### config.mk
export PLATFORM = asap7
export DESIGN_NAME = ahb3lite_interconnect_arb_port
export DESIGN_NICKNAME = d
export VERILOG_FILES = /design/src/rtl/ahb3lite_interconnect_arb_port.sv
export SDC_FILE = /design/constraint.sdc
export NUM_CORES = 1
export LEC_CHECK = 0
export BUFFER_PORTS_ARGS = -buffer_cell BUFx4_ASAP7_75t_R
export CORE_MARGIN = 3
export CORE_UTILIZATION = 45
export CORNER = TC
export CTS_CLUSTER_DIAMETER = 30
export DETAILED_ROUTE_END_ITERATION = 6
export GPL_TIMING_DRIVEN = 0
export HOLD_SLACK_MARGIN = 12.0
export PLACE_DENSITY_LB_ADDON = 0.08
export SYNTH_ARGS = -nofsm -noshare
export SYNTH_HDL_FRONTEND = slang
export SYNTH_SLANG_ARGS = --single-unit
### constraint.sdc
# times in ps, capacitances in fF
create_clock -name HCLK -period 1170 [get_ports HCLK]
set_input_delay 234 -clock HCLK [delete_from_list [all_inputs] [get_ports HCLK]]
set_output_delay 234 -clock HCLK [all_outputs]
set_load 0.5 [all_outputs]
### src/rtl/ahb3lite_interconnect_arb_port.sv
// AHB3-Lite multi-layer interconnect slave port arbiter.
// Arbitrates MASTERS upstream master-ports onto one downstream slave by
// priority, then round-robin within the winning level. Respects HMASTLOCK,
// rewrites SEQ to NONSEQ on the first beat after a master change.
// Optional starvation aging is compiled in with `define AHB3_ARB_AGING_EN.
`timescale 1ns/1ps

module ahb3lite_interconnect_arb_port #(
    parameter int unsigned HADDR_SIZE    = 32,
    parameter int unsigned HDATA_SIZE    = 32,
    parameter int unsigned MASTERS       = 3,
    parameter int unsigned PRIORITY_BITS = 3,
    parameter int unsigned AGE_LIMIT     = 16
) (
    input  logic                                      HCLK,
    input  logic                                      HRESETn,

    // upstream master-ports
    input  logic [MASTERS-1:0][PRIORITY_BITS-1:0]     mstpriority,
    input  logic [MASTERS-1:0]                        mstHSEL,
    input  logic [MASTERS-1:0][HADDR_SIZE-1:0]        mstHADDR,
    input  logic [MASTERS-1:0][HDATA_SIZE-1:0]        mstHWDATA,
    input  logic [MASTERS-1:0]                        mstHWRITE,
    input  logic [MASTERS-1:0][2:0]                   mstHSIZE,
    input  logic [MASTERS-1:0][2:0]                   mstHBURST,
    input  logic [MASTERS-1:0][3:0]                   mstHPROT,
    input  logic [MASTERS-1:0][1:0]                   mstHTRANS,
    input  logic [MASTERS-1:0]                        mstHMASTLOCK,
    input  logic [MASTERS-1:0]                        mstHREADY,
    output logic [HDATA_SIZE-1:0]                     mstHRDATA,
    output logic                                      mstHREADYOUT,
    output logic                                      mstHRESP,

    // downstream slave
    output logic                                      slv_HSEL,
    output logic [HADDR_SIZE-1:0]                     slv_HADDR,
    output logic [HDATA_SIZE-1:0]                     slv_HWDATA,
    output logic                                      slv_HWRITE,
    output logic [2:0]                                slv_HSIZE,
    output logic [2:0]                                slv_HBURST,
    output logic [3:0]                                slv_HPROT,
    output logic [1:0]                                slv_HTRANS,
    output logic                                      slv_HMASTLOCK,
    output logic                                      slv_HREADYOUT,
    input  logic [HDATA_SIZE-1:0]                     slv_HRDATA,
    input  logic                                      slv_HREADY,
    input  logic                                      slv_HRESP,

    // arbitration control / status
    input  logic [MASTERS-1:0]                        can_switch,
    output logic [MASTERS-1:0]                        granted_master,
    output logic [MASTERS-1:0]                        starved
);

    localparam int unsigned IDX_W   = (MASTERS > 1) ? $clog2(MASTERS) : 1;
    localparam int unsigned NLEVELS = 1 << PRIORITY_BITS;
    localparam int unsigned NPTR    = NLEVELS + 1;
    localparam int unsigned LVL_W   = PRIORITY_BITS + 1;
    localparam logic [LVL_W-1:0] STARVED_LVL = LVL_W'(NLEVELS);

    localparam logic [1:0] HTRANS_NONSEQ = 2'b10;
    localparam logic [1:0] HTRANS_SEQ    = 2'b11;

    // state
    logic [MASTERS-1:0] grant_q;
    logic [IDX_W-1:0]   addr_idx_q;
    logic [IDX_W-1:0]   data_idx_q;
    logic [IDX_W-1:0]   ptr_q [NPTR];
    logic               first_q;

    // arbitration nets
    logic [MASTERS-1:0]            starved_c;
    logic [MASTERS-1:0][LVL_W-1:0] eff_lvl;
    logic [LVL_W-1:0]              top_lvl;
    logic                          any_req;
    logic [IDX_W-1:0]              rr_ptr;
    logic [IDX_W-1:0]              winner;
    logic                          found;
    logic [31:0]                   cand;
    logic                          switch_c;
    logic                          change_c;

`ifdef AHB3_ARB_AGING_EN
    localparam int unsigned AGE_W = $clog2(AGE_LIMIT + 1);
    localparam logic [AGE_W-1:0] AGE_MAX = AGE_W'(AGE_LIMIT);

    logic [AGE_W-1:0] age_q [MASTERS];

    // Per-master wait counters, advanced only on completed slave cycles
    always_ff @(posedge HCLK or negedge HRESETn) begin
        if (!HRESETn) begin
            for (int m = 0; m < MASTERS; m++) age_q[m] <= '0;
        end else if (slv_HREADY) begin
            for (int m = 0; m < MASTERS; m++) begin
                if (mstHSEL[m] && !grant_q[m]) begin
                    if (age_q[m] != AGE_MAX) age_q[m] <= age_q[m] + AGE_W'(1);
                end else begin
                    age_q[m] <= '0;
                end
            end
        end
    end

    // A saturated counter promotes the master above every priority level
    always_comb begin
        starved_c = '0;
        for (int m = 0; m < MASTERS; m++) starved_c[m] = (age_q[m] == AGE_MAX);
    end
`else
    logic [31:0] unused_age_limit;

    assign unused_age_limit = 32'(AGE_LIMIT);
    assign starved_c        = '0;
`endif

    // Effective level per master: starved class sits one above the top priority
    always_comb begin
        eff_lvl = '0;
        for (int m = 0; m < MASTERS; m++) begin
            eff_lvl[m] = starved_c[m] ? STARVED_LVL : {1'b0, mstpriority[m]};
        end
    end

    // Highest effective level among requesting masters
    always_comb begin
        any_req = 1'b0;
        top_lvl = '0;
        for (int m = 0; m < MASTERS; m++) begin
            if (mstHSEL[m] && (!any_req || (eff_lvl[m] > top_lvl))) begin
                top_lvl = eff_lvl[m];
                any_req = 1'b1;
            end
        end
    end

    // Round-robin within the winning level, starting after its last grant
    always_comb begin
        rr_ptr = ptr_q[top_lvl];
        winner = addr_idx_q;
        found  = 1'b0;
        cand   = '0;
        for (int off = 1; off <= MASTERS; off++) begin
            cand = 32'(rr_ptr) + 32'(off);
            if (cand >= 32'(MASTERS)) cand = cand - 32'(MASTERS);
            if (!found && mstHSEL[IDX_W'(cand)] && (eff_lvl[IDX_W'(cand)] == top_lvl)) begin
                winner = IDX_W'(cand);
                found  = 1'b1;
            end
        end
    end

    // Grant may only move at a completed, unlocked transfer boundary
    always_comb begin
        switch_c = slv_HREADY && can_switch[addr_idx_q] && !mstHMASTLOCK[addr_idx_q] && any_req;
        change_c = switch_c && (winner != addr_idx_q);
    end

    // Grant, address/data phase indices, level pointers and first-beat flag
    always_ff @(posedge HCLK or negedge HRESETn) begin
        if (!HRESETn) begin
            grant_q    <= MASTERS'(1);
            addr_idx_q <= '0;
            data_idx_q <= '0;
            first_q    <= 1'b0;
            for (int unsigned l = 0; l < NPTR; l++) ptr_q[l] <= '0;
        end else if (slv_HREADY) begin
            data_idx_q <= addr_idx_q;
            first_q    <= change_c;
            if (switch_c) begin
                grant_q         <= MASTERS'(1) << winner;
                addr_idx_q      <= winner;
                ptr_q[top_lvl]  <= winner;
            end
        end
    end

    // Downstream address phase follows the granted master
    assign slv_HSEL      = mstHSEL[addr_idx_q];
    assign slv_HADDR     = mstHADDR[addr_idx_q];
    assign slv_HWRITE    = mstHWRITE[addr_idx_q];
    assign slv_HSIZE     = mstHSIZE[addr_idx_q];
    assign slv_HBURST    = mstHBURST[addr_idx_q];
    assign slv_HPROT     = mstHPROT[addr_idx_q];
    assign slv_HMASTLOCK = mstHMASTLOCK[addr_idx_q];
    assign slv_HREADYOUT = mstHREADY[addr_idx_q];
    assign slv_HTRANS    = (first_q && (mstHTRANS[addr_idx_q] == HTRANS_SEQ)) ?
                           HTRANS_NONSEQ : mstHTRANS[addr_idx_q];

    // Write data follows the data-phase master
    assign slv_HWDATA    = mstHWDATA[data_idx_q];

    // Response path is a straight pass-through
    assign mstHRDATA     = slv_HRDATA;
    assign mstHREADYOUT  = slv_HREADY;
    assign mstHRESP      = slv_HRESP;

    assign granted_master = grant_q;
    assign starved        = starved_c;

endmodule

# Word-level counts from Yosys, hierarchy flattened
# Cells that the tools add are included.
# Widths: inputs -> output; s select.
# op_classes
addsub	6
shift	1
magnitude_cmp	12
n_reduce_logical	21
bitwise_logic	1
n_eq_ne	5
muxes	55
# op_table
operator	n
$bmux 32 s2	2
$mux 32	2
$bmux 4 s2	4
$mux 4	6
$mux 2	11
$bwmux 18	1
$bmux 1 s2	8
$lt 2x3->1 const B	5
$logic_and 1x1->1	13
$mux 1	13
$bmux 3 s2	2
$eq 4x4->1	3
$ge 3x2->1 const B	3
$mux 3	3
$bmux 2 s4	1
$demux 2 s4	1
$gt 3x4->1	2
$add 2x2->3 const B	2
$sub 2x2->2 const B	3
$ge 5x5->1 const B	1
$logic_not 1->1	5
$lt 5x1->1 const B	1
$not 4->5	1
$bmux 2 s2	1
other kinds (6)	7
# word_totals
wordCells	114
regBits	26
output_inout_bits	120
input_bits	288

# Logic depth before layout (Yosys ltp)
# Gate-level depths: netlist of run 1.
# logic_depth
depth_word	31
depth_mapped	23
depth_no_buf	17

# Least setup slack after synthesis of run 1
# OpenSTA, ideal clock, no wires.
# synth_timing
path_type	input port to flip-flop
startpoint	in mstHSEL[0]
endpoint	reg grant_q[0], in the netlist granted_master[0]
n_path_buf	5
setup_slack_ps	332.7
setup_ps	26.9
t_arrival_ps	810.3
required_ps	1143.1
path_stages	22
cell_sequence	BUFx6f AND2x4 AOI211x1 OA211x2 AO211x2 AOI211x1 OR3x1 BUFx6f BUFx12f AOI22x1 AO22x1 AO211x2 BUFx6f OAI22x1 AO21x1 XOR2x2 AND4x1 NOR3x1 OR3x1 BUFx2 OR3x1 OAI21x1
# synth_between
elab_chain_len	30
elab_cells_between_ends	60
cone_classes	add/sub (6); order compare (5); eq/ne (3); shift (1); mux (29); bitwise (1); reduce/logical (15)
# synth_lines
element	line	text
from (decl)	20	input logic [MASTERS-1:0] mstHSEL,
$mux 3 / $mux 1 (equally long branches)	129	if (mstHSEL[m] && (!any_req || (eff_lvl[m] > top_lvl))) begin
$gt 3x4->1 / $logic_not 1->1 (equally long branches)	129	
$logic_or 1x1->1	129	
$logic_and 1x1->1	129	
$mux 4 / $mux 1 (equally long branches)	129	
$gt 3x4->1 / $logic_not 1->1 (equally long branches)	129	
$logic_or 1x1->1	129	
$logic_and 1x1->1	129	
[12 not listed]	--	
$mux 1	145	if (!found && mstHSEL[IDX_W'(cand)] && (eff_lvl[IDX_W'(cand)] == top_lvl)) begin
$logic_not 1->1	145	
$logic_and 1x1->1 (2 in a row)	145	
$mux 1	145	
$logic_not 1->1	145	
$logic_and 1x1->1 (2 in a row)	145	
$mux 2	145	
$shl 1x2->3	170	grant_q <= MASTERS'(1) << winner;
to (signal assigned)	170	
to (decl)	65	logic [MASTERS-1:0] grant_q;
# Several ways; a longest one is shown, not always the timed one. The select of a mux whose other input is x is not followed.
# A chain may end at the register's enable or synchronous reset.

# Worst setup path after layout of run 1
# Ends and elaborated chain as after synthesis.

==> results of run 1 <==
[logic make-up after synthesis]
group,Yosys count,share of synthesized area [%]
AND/OR/NAND/NOR,177,25.1
AO/OA/AOI/OAI,259,46.5
buffers and inverters,120,13.0
flip-flops,24,14.4
XOR/XNOR,3,0.762
other,2,0.139
[routing by layer]
layer / vias up / wire length, um / global-route usage (%)
M1: 2835 / - / -
M5: 16 / 389 / 7.15
M6: 0 / 0 / 0
M7: - / 0 / 0
M3: 744 / 1490 / 23.5
M2: 3614 / 853 / 19.2
M4: 277 / 840 / 13.7
[final cells by class]
type,instances,area [um2]
buffer,84,6.65
sequential,24,9.10
tie,27,1.18
fill,763,28.6
inverter,36,1.59
tap,84,2.45
clock buffer,4,0.481
multi-input combinational,439,45.7
timing repair buffer,370,37.8
[per-stage QoR]
stage	cell area, um2	instances	util, %	setup slack (ps)	power (uW)
after floorplan	64.2	610	-	333	262
after global placement	104	1064	78.2	265	392
after detailed placement	104	1064	78.2	261	394
after CTS	105	1068	78.6	324	409
after global routing	105	1068	78.6	296	424
final	105	1068	78.6	321	407
[state kept, by name, indices dropped and copies added, names as in the netlist]
signal          flops
data_idx_q          2
first_q             1
granted_master      3
addr_idx_q          2
ptr_q              16
[worst max-delay path, stage by stage]
cell	delay (ps)
BUFx4	25
BUFx6f	22
AND2x4	23
AOI211x1	23
OA211x2	36
AO211x2	27
AOI211x1	25
OR3x1	38
BUFx6f	24
BUFx12f	22
AOI22x1	19
AO22x1	34
AO211x2	32
BUFx6f	25
OAI22x1	13
AO21x1	26
XOR2x2	33
AND4x1	50
NOR3x1	25
OR3x1	37
BUFx2	36
OR3x1	37
OAI21x1	9
[final timing paths]
kind | slack (ps) | end | startpoint | cells past startpoint
min | 57 | granted_master[0] | granted_master[0] | 1
min reg2reg | 57 | granted_master[0] | granted_master[0] | 1
max in group asynchronous | 942 | granted_master[0] | HRESETn | 1
max reg2reg | 672 | granted_master[0] | ptr_q[2] | 14
max | 321 | granted_master[0] | mstHSEL[0] | 23
min in group asynchronous | 181 | ptr_q[3] | HRESETn | 1
[power groups by stage]
stage          logic [uW]  registers [uW]  clock network [uW]
6_report              343            48.8                14.7
5_1_grt               359            49.5                15.4
4_1_cts               345            48.8                14.8
3_5_place_dp          345            49.5                   0
3_3_place_gp          343            49.3                   0
2_1_floorplan         213            48.4                   0
[cell usage after synthesis, types with 7 or more instances]
cell type,count,area (um2)
AND2x2,90,7.87
AND3x1,14,1.22
AO21x1,102,8.92
AO22x1,83,10.9
AOI21x1,7,0.816
AOI22x1,9,1.31
BUFx2,76,5.54
DFFASRHQNx1,24,9.10
INVx1,35,1.53
NAND2x1,32,2.80
NOR2x1,8,0.700
OA21x2,26,2.65
OR2x2,8,0.700
OR3x1,14,1.22
==> results.md, run 1 <==
- Main flop type after synthesis: DFFASRHQNx1
- Overall routing resource usage: 12.7%
- CP required: 1205 ps
- F_max: 1180 MHz
- Antenna-violating nets left: 0
- Final net count: 1273
- Hold Slack: 57.4 ps
- Final period utilization: 72.6%
- Die area: 318 um2
- Routed wire length per instance: 3.35 um
- Drt total wl: 3570 um
- Final Hold Fails: 0
- Die X: 17.8 um
- Commonest non-fill, non-tap cell in the layout: BUFx4
- Setup TNS: 0 ps
- I/O pin count: 408
- Status: finished, final reports clean
- RSZ-0062 raised after global routing: no
- CTS resizes: 0
- Via Count: 7486
- Max_cap viols: 0
- Vert. Die Dim: 17.8 um
- Largest net degree at the start of global routing: 25
- Cts bufs inserted: 3
- Register bit total from synthesis: 24
- Unique masters post-synth: 35
- Ys Warns: 1
- Crit end category: register
- H-tree level count: 1
- Clock transition at path regs: 24 ps
- Mean Syn Cell Area: 0.108 um2
- Row count: 42
- Clk buf depth: 2
- Worst slew margin: 79.5%
- GP Congestion: 0.604
- Clock Latency Late Sink: 54 ps
- Mapped Area: 63.1 um2
- Proportion of layout cells with a drive suffix above 1: 61.1%
- CP max FO: 10
- Mapped Cells: 585
- Root buffer cell: BUFx4
- Minimum clock period: 849 ps
- Residual DRC: 0
- Setup CP Type: in -> reg
- Clk pwr share: 3.6%
- Sink Count: 24
- DR iter-0 viols: 187
- DP HPWL: 3250 um
- Least-Margin Pin Slew: 65.7 ps
- Net Sw Power: 157 uW
- Setup Skew: 3.76 ps
- Vias in the first global route: 6599
- Net Sw Frac: 38.5%
- Post-synth ARST share: 100%
- Comb power frac: 84.4%
- Core Area: 133 um2
- TritonRoute pass-1 iters: 4
- Slew Viols, Final: 0
- VDD IR-drop max: 1320 uV
- # setup viols final: 0
- PwrDens: 3880 nW/um2
- Sequential-to-total area share from yosys stat: 14.4%
- Number of diodes: 0
- First-pass GRT wire length: 4840 um
- Startpoint types: input pin
- Post CTS Setup Buffer Count: 0
- Arr. time, crit path: 885 ps
- Hold_buf cts: 0
- Initial core utilization: 47.3%
- Port-buffer cells: 370
- Grt ovf: 0
- CTS tree: done
- Drt via density: 7.01
- Leakage dissipation: 0.0922 uW
- Most frequent cells in the layout: BUFx4, AO21x1, AND2x2
- Hold Crit Class: reg -> reg
- Internal: 250 uW
- Synthesis-to-finish area growth: 66.2%
- Sequential Power Share: 12.0%
Power figures use the tool's default switching activity.
==> inputs of run 2 (changes only) <==
- ABC_AREA: not set -> 1
- CORE_UTILIZATION: 45 -> 40
- clock period: 1170 -> 750 ps (I/O delays scaled with it)
==> results.md, run 2 <==
- Routed wire length per instance: 3.29 um (was 3.35 um)
- Residual DRC: 0 (unchanged)
- Register bit total from synthesis: 24 (unchanged)
- Register area: 9.10 um2 (unchanged)
- Internal: 132 uW (was 250 uW)
- Largest net degree at the start of global routing: 25 (unchanged)
- Vias in the first global route: 7278 (was 6599)
- Sequential-to-total area share from yosys stat: 12.5% (was 14.4%)
- Antenna-violating nets left: 0 (unchanged)
- Fillers: 1071 (was 763)
- Post-synth ARST share: 100% (unchanged)
- Synth area leader: AO22x1 (unchanged)
- # setup viols final: 0 (unchanged)
- Most frequent cells in the layout: BUFx4, AO21x1, AND2x2 (unchanged)
- TritonRoute pass-1 iters: 2 (was 4)
- Max reg flops: 16 (unchanged)
- Leakage dissipation: 0.115 uW (was 0.0922 uW)
- Final Hold Fails: 0 (unchanged)
- Clk buf depth: 2 (unchanged)
- Setup Skew: 3.42 ps (was 3.76 ps)
- Clock Latency Late Sink: 54 ps (about the same)
- Unique masters post-synth: 33 (was 35)
- Main flop type after synthesis: DFFASRHQNx1 (unchanged)
- Least-Margin Pin Slew: 105 ps (was 65.7 ps)
- Port-buffer cells: 364 (was 370)
- Commonest non-fill, non-tap cell in the layout: BUFx4 (unchanged)
- Overall routing resource usage: 11.6% (was 12.7%)
- Sequential Power Share: 12.9% (was 12.0%)
- Final period utilization: 96.8%
- Worst path max stage delay: 38 ps (was 50 ps)
- Design Area, Final: 116 um2 (was 105 um2)
- Grt ovf: 0 (unchanged)
- H-tree level count: 1 (unchanged)
- Top reg by flops: ptr_q (unchanged)
- Net Sw Frac: 46.0% (was 38.5%)
- Area taken by multi-input logic gates: 54.9 um2 (was 45.7 um2)
- Sink Count: 24 (unchanged)
- Slew Viols, Final: 0 (unchanged)
- Via Count: 8022 (was 7486)
- Crit end category: register (unchanged)
- Area contributors post-synth: AO22x1, DFFASRHQNx1, AO21x1 (unchanged)
- Worst r2r path cells: 16 (was 14)
- Ys Warns: 1 (unchanged)
- Clk pwr share: 7.4% (was 3.6%)
- Crit path max-delay family: compound AO/OA/AOI/OAI gates (unchanged)
- Top cells by count, synth: AO21x1, AND2x2, AO22x1 (unchanged)
- M4 WL: 800 um (was 840 um)
- Arr. time, crit path: 761 ps (was 885 ps)
- I/O pin count: 408 (unchanged)
- PwrDens: 2110 nW/um2 (was 3880 nW/um2)
- CP required: 785 ps (was 1205 ps)
- F_max: 1380 MHz
- Die area: 380 um2 (was 318 um2)
- Max_cap viols: 0 (unchanged)
- M3 WL: 1510 um (was 1490 um)
- Mapped Area: 72.9 um2 (was 63.1 um2)
- Cts bufs inserted: 3 (unchanged)
- Number of diodes: 0 (unchanged)
- Crit-path most repeated cell: OAI21x1
- Final Non-Filler Cells: 1174 (was 1068)
- DR iter-0 viols: 122 (was 187)
- Root buffer cell: BUFx4 (unchanged)
- Hold depth: 1 (unchanged)
- Die X: 19.5 um (was 17.8 um)
- Final net count: 1366 (was 1273)
- Status: finished, final reports clean (unchanged)
- Count leader, synth: AO21x1 (unchanged)
- DP HPWL: 3460 um (was 3250 um)
- Initial core utilization: 41.0% (was 47.3%)
- M2 WL: 1090 um (was 853 um)
- Vert. Die Dim: 19.5 um (was 17.8 um)
- Mapped Cells: 669 (was 585)
- CTS tree: done (unchanged)
- Worst slew margin: 67.2% (was 79.5%)
- Comb power frac: 79.7% (was 84.4%)
- Clock transition at path regs: 24 ps (about the same)
- Synthesis-to-finish area growth: 59.1% (was 66.2%)
- Slowest-stage cell, CP: OA21x2 (was AND4x1)
- Critical path depth in cells: 28 (was 23)
- Post-DP Area: 114 um2 (was 104 um2)
- Worst Path Buf+Inv: 5 (was 6)
- First-pass GRT wire length: 5310 um (was 4840 um)
- Core Area: 178 um2 (was 133 um2)
- Startpoint types: input pin (unchanged)
- Row count: 49 (was 42)
- Setup CP Type: in -> reg (unchanged)
- Proportion of layout cells with a drive suffix above 1: 54.1% (was 61.1%)
- Net Sw Power: 112 uW (was 157 uW)
- Share of the synthesized area in the top cell type: 14.2% (was 17.3%)
- Mean Syn Cell Area: 0.109 um2 (was 0.108 um2)
- VDD IR-drop max: 977 uV (was 1320 uV)
- Drt via density: 6.83 (was 7.01)
- Minimum clock period: 726 ps
- CP max FO: 10 (unchanged)
- Hold Crit Class: reg -> reg (unchanged)
- GP Congestion: 0.587 (was 0.604)
- Hold_buf cts: 0 (unchanged)
- Drt total wl: 3860 um (was 3570 um)
- DP Cell Count: 1156 (was 1064)
==> run 2: cell types whose count changed after synthesis, sizes merged, moves of 5 or more <==
| cell | previous run | this run |
|---|---|---|
| OAI21 | 5 | 52 |
| NOR2 | 8 | 51 |
| AOI21 | 7 | 48 |
| NAND3 | 0 | 20 |
| OA21 | 26 | 6 |
| OR3 | 14 | 0 |
| INV | 36 | 49 |
| NAND2 | 32 | 42 |
| AND2 | 91 | 83 |
| AOI22 | 9 | 1 |
| OR2 | 8 | 0 |
| NOR3 | 2 | 8 |
| OA211 | 5 | 0 |
==> run 2: per-stage QoR <==
stage / hold WS (ps) / setup WS, ps / setup TNS (ps) / power (uW) / util, %
after CTS: 56.3 / 11.1 / 0 / 239 / 64.4
after global placement: 56.5 / -65.1 / -1215 / 219 / 64.1
final: 55.9 / 24.0 / 0 / 245 / 65.2
after floorplan: 54.9 / 1.45 / 0 / 161 / -
after detailed placement: 57.1 / -66.6 / -1265 / 220 / 64.1
after global routing: 58.1 / -0.332 / -0.332 / 255 / 65.2
==> run 2: layer usage <==
metal  vias up  GRT usage, %  part of all wire (%)
M4         245          11.6                    21
M2        4001          19.3                    28
M1        3074             -                     -
M7           -             0                     0
M5           4          7.32                    12
M3         698          19.9                    39
M6           0             0                     0
==> run 2: timing repair <==
action | 4_1_cts | 5_1_grt
setup buffers | 2 | 13
pin swaps | 1 | 14
resized for setup | 0 | 4
endpoints found under the setup margin | 7 | 22
==> run 2: area by class of cell <==
type	instances	area share [%]
tie	27	1.02
multi-input combinational	510	47.3
inverter	49	2.04
buffer	84	5.79
timing repair buffer	379	33.3
clock buffer	3	0.264
sequential	24	7.84
tap	98	2.46
==> run 2: cells by family after synthesis <==
| group | Yosys count | synth area share, % |
|---|---|---|
| other | 2 | 0.120 |
| AND/OR/NAND/NOR | 216 | 29.8 |
| flip-flops | 24 | 12.5 |
| XOR/XNOR | 4 | 0.919 |
| buffers and inverters | 133 | 12.4 |
| AO/OA/AOI/OAI | 290 | 44.3 |
==> run 2: path summary, 6_finish.rpt <==
| path | startpoint | end | slack (ps) |
|---|---|---|---|
| min in group asynchronous | HRESETn | ptr_q[15] | 101 |
| worst min register to register | granted_master[1] | granted_master[1] | 56 |
| max in group asynchronous | HRESETn | granted_master[0] | 610 |
| worst max register to register | ptr_q[15] | first_q | 301 |
| worst min-delay path | granted_master[1] | granted_master[1] | 56 |
| worst max-delay path | mstpriority[5] | first_q | 24 |
==> run 2: power by group through the flow <==
stage                     logic [uW]  clock network (uW)  registers (uW)
after global routing             204                19.4            31.5
after floorplan                  129                   0            32.5
final                            195                18.2            31.5
after global placement           187                   0            32.5
after CTS                        188                18.6            31.5
after detailed placement         187                   0            32.5
==> run 2: worst register-to-register path, delay by kind of cell, from the launching register on <==
family | cells | stage delay [ps]
buffers and inverters | 1 | 29
AND/OR/NAND/NOR | 5 | 100
flip-flops | 1 | 77
AO/OA/AOI/OAI | 8 | 145
XOR/XNOR | 2 | 80
==> inputs of run 3 (changes only) <==
- BUFFER_PORTS_ARGS: -buffer_cell BUFx4_ASAP7_75t_R -> -buffer_cell BUFx2_ASAP7_75t_R
- GPL_TIMING_DRIVEN: 0 -> not set
==> results.md, run 3 (synthesized netlist as in run 2, its figures left out) <==
- Final Non-Filler Cells: 1105 (was 1174)
- Hold_buf cts: 0 (unchanged)
- Worst slew margin: 32.8% (was 67.2%)
- Drt total wl: 3400 um (was 3860 um)
- Grt ovf: 0 (unchanged)
- Largest net degree at the start of global routing: 53 (was 25)
- PwrDens: 2270 nW/um2 (was 2110 nW/um2)
- Initial core utilization: 41.0% (unchanged)
- Routed wire length per instance: 3.08 um (was 3.29 um)
- TritonRoute pass-1 iters: 3 (was 2)
- CP max FO: 9 (was 10)
- Clk buf depth: 2 (unchanged)
- Row count: 49 (unchanged)
- Sink Count: 24 (unchanged)
- GP Congestion: 0.568 (was 0.587)
- Hold_sp: granted_master[1] (unchanged)
- CP required: 783 ps (was 785 ps)
- Startpoint types: input pin (unchanged)
- Setup TNS: 0 ps (unchanged)
- Max reg flops: 16 (unchanged)
- Post-route setup slack: 36.0 ps (was 24.0 ps)
- Post CTS Setup Buffer Count: 0 (was 2)
- Status: finished, final reports clean (unchanged)
- VDD IR-drop max: 805 uV (was 977 uV)
- F_max: 1400 MHz (was 1380 MHz)
- Clock transition at path regs: 24 ps (about the same)
- Minimum clock period: 714 ps (was 726 ps)
- Vert. Die Dim: 19.5 um (unchanged)
- Hold Crit Class: reg -> reg (unchanged)
- Setup WS pre-CTS: -20.9 ps (was -66.6 ps)
- Final Hold Fails: 0 (unchanged)
- R2r startpoint: addr_idx_q[0] (was ptr_q[15])
- Slew Viols, Final: 0 (unchanged)
- DR iter-0 viols: 144 (was 122)
- H-tree level count: 1 (unchanged)
- Least-Margin Pin Slew: 215 ps (was 105 ps)
- Commonest non-fill, non-tap cell in the layout: BUFx2 (was BUFx4)
- Die area: 380 um2 (unchanged)
- Overall routing resource usage: 10.1% (was 11.6%)
- Crit path launch: mstHSEL[0] (was mstpriority[5])
- I/O pin count: 408 (unchanged)
- Most frequent cells in the layout: BUFx2, AO21x1, AND2x2 (was BUFx4, AO21x1, AND2x2)
- Synthesis-to-finish area growth: 38.0% (was 59.1%)
- Via Count: 7658 (was 8022)
- Final net count: 1297 (was 1366)
- Residual DRC: 0 (unchanged)
- Proportion of layout cells with a drive suffix above 1: 50.9% (was 54.1%)
- Final period utilization: 95.2% (was 96.8%)
- CTS tree: done (unchanged)
- Vias in the first global route: 6681 (was 7278)
- Hold Slack: 56.1 ps (was 55.9 ps)
- M4 WL: 690 um (was 800 um)
- RSZ-0062 raised after global routing: no
- Top Metal Used: M6
- Max_cap viols: 0 (unchanged)
- First-pass GRT wire length: 4670 um (was 5310 um)
- Drt via density: 6.93 (was 6.83)
- Root buffer cell: BUFx4 (unchanged)
- M3 WL: 1250 um (was 1510 um)
- CTS resizes: 0 (unchanged)
- M2 WL: 983 um (was 1090 um)
- Antenna-violating nets left: 0 (unchanged)
- Setup CP Type: in -> reg (unchanged)
- Crit end category: register (unchanged)
- Core Area: 178 um2 (unchanged)
- Number of diodes: 0 (unchanged)
- Cts bufs inserted: 3 (unchanged)
- Clock Latency Late Sink: 53 ps (was 54 ps)
- Top reg by flops: ptr_q (unchanged)
- # setup viols final: 0 (unchanged)
- Port-buffer cells: 338 (was 364)
- Arr. time, crit path: 747 ps (was 761 ps)
- DP HPWL: 3010 um (was 3460 um)
- Setup Skew: 3.36 ps (was 3.42 ps)
- Leakage dissipation: 0.0886 uW (was 0.115 uW)
- DP Cell Count: 1102 (was 1156)
- Die X: 19.5 um (unchanged)
run 3: report_power, final:
group	switching, uW	internal, uW	total [uW]
logic	99.8	79.5	179
clock network	10.4	7.33	17.7
registers	0.0287	31.3	31.3
run 3: metrics by stage:
stage | instance area [um2] | power (uW) | util (%)
detailed placement | 100 | 212 | 56.4
global placement | 100 | 212 | 56.4
finish | 101 | 228 | 56.6
CTS | 101 | 229 | 56.6
floorplan | 74.0 | 161 | -
global route | 101 | 239 | 56.6
run 3: path summary, 6_finish.rpt:
kind / endpoint / slack [ps] / depth (start not counted)
max: addr_idx_q[1] / 36 / 28
min: granted_master[1] / 56 / 1
max reg2reg: ptr_q[8] / 260 / 9
min reg2reg: granted_master[1] / 56 / 1
max in group asynchronous: granted_master[0] / 590 / 1
min in group asynchronous: ptr_q[2] / 109 / 1
run 3: final cells by class:
type                    count  area (um2)
fillers                  1061        77.2
multi-input cells         510        54.7
repair buffers            394        30.1
flip-flops and latches     24        9.10
well taps                  98        2.86
inverters                  49        2.35
tie cells                  27        1.18
clock buffers               3       0.306
run 3: metal layers:
metal,track usage (%),vias up
M1,-,2937
M4,9.55,255
M3,16.0,624
M2,17.5,3816
M7,0,-
M6,0.424,0
M5,7.63,26
run 3: worst max-delay path, stage by stage:
cell	delay [ps]
BUFx2	32
NAND2x1	23
OAI21x1	15
INVx1	15
OAI21x1	24
BUFx3	29
NOR2x1	12
OAI21x1	11
NAND2x1	17
AOI21x1	19
BUFx3	27
NOR3x1	40
OAI21x1	24
AOI21x1	17
OAI21x1	14
NAND2x2	35
NAND2x2	27
OAI22x1	22
NOR2x1	19
INVx2	11
OAI21x1	16
NOR2x2	22
NOR2x2	19
NAND3x1	17
OAI21x1	23
INVx2	30
NAND2x2	17
OAI21x1	10
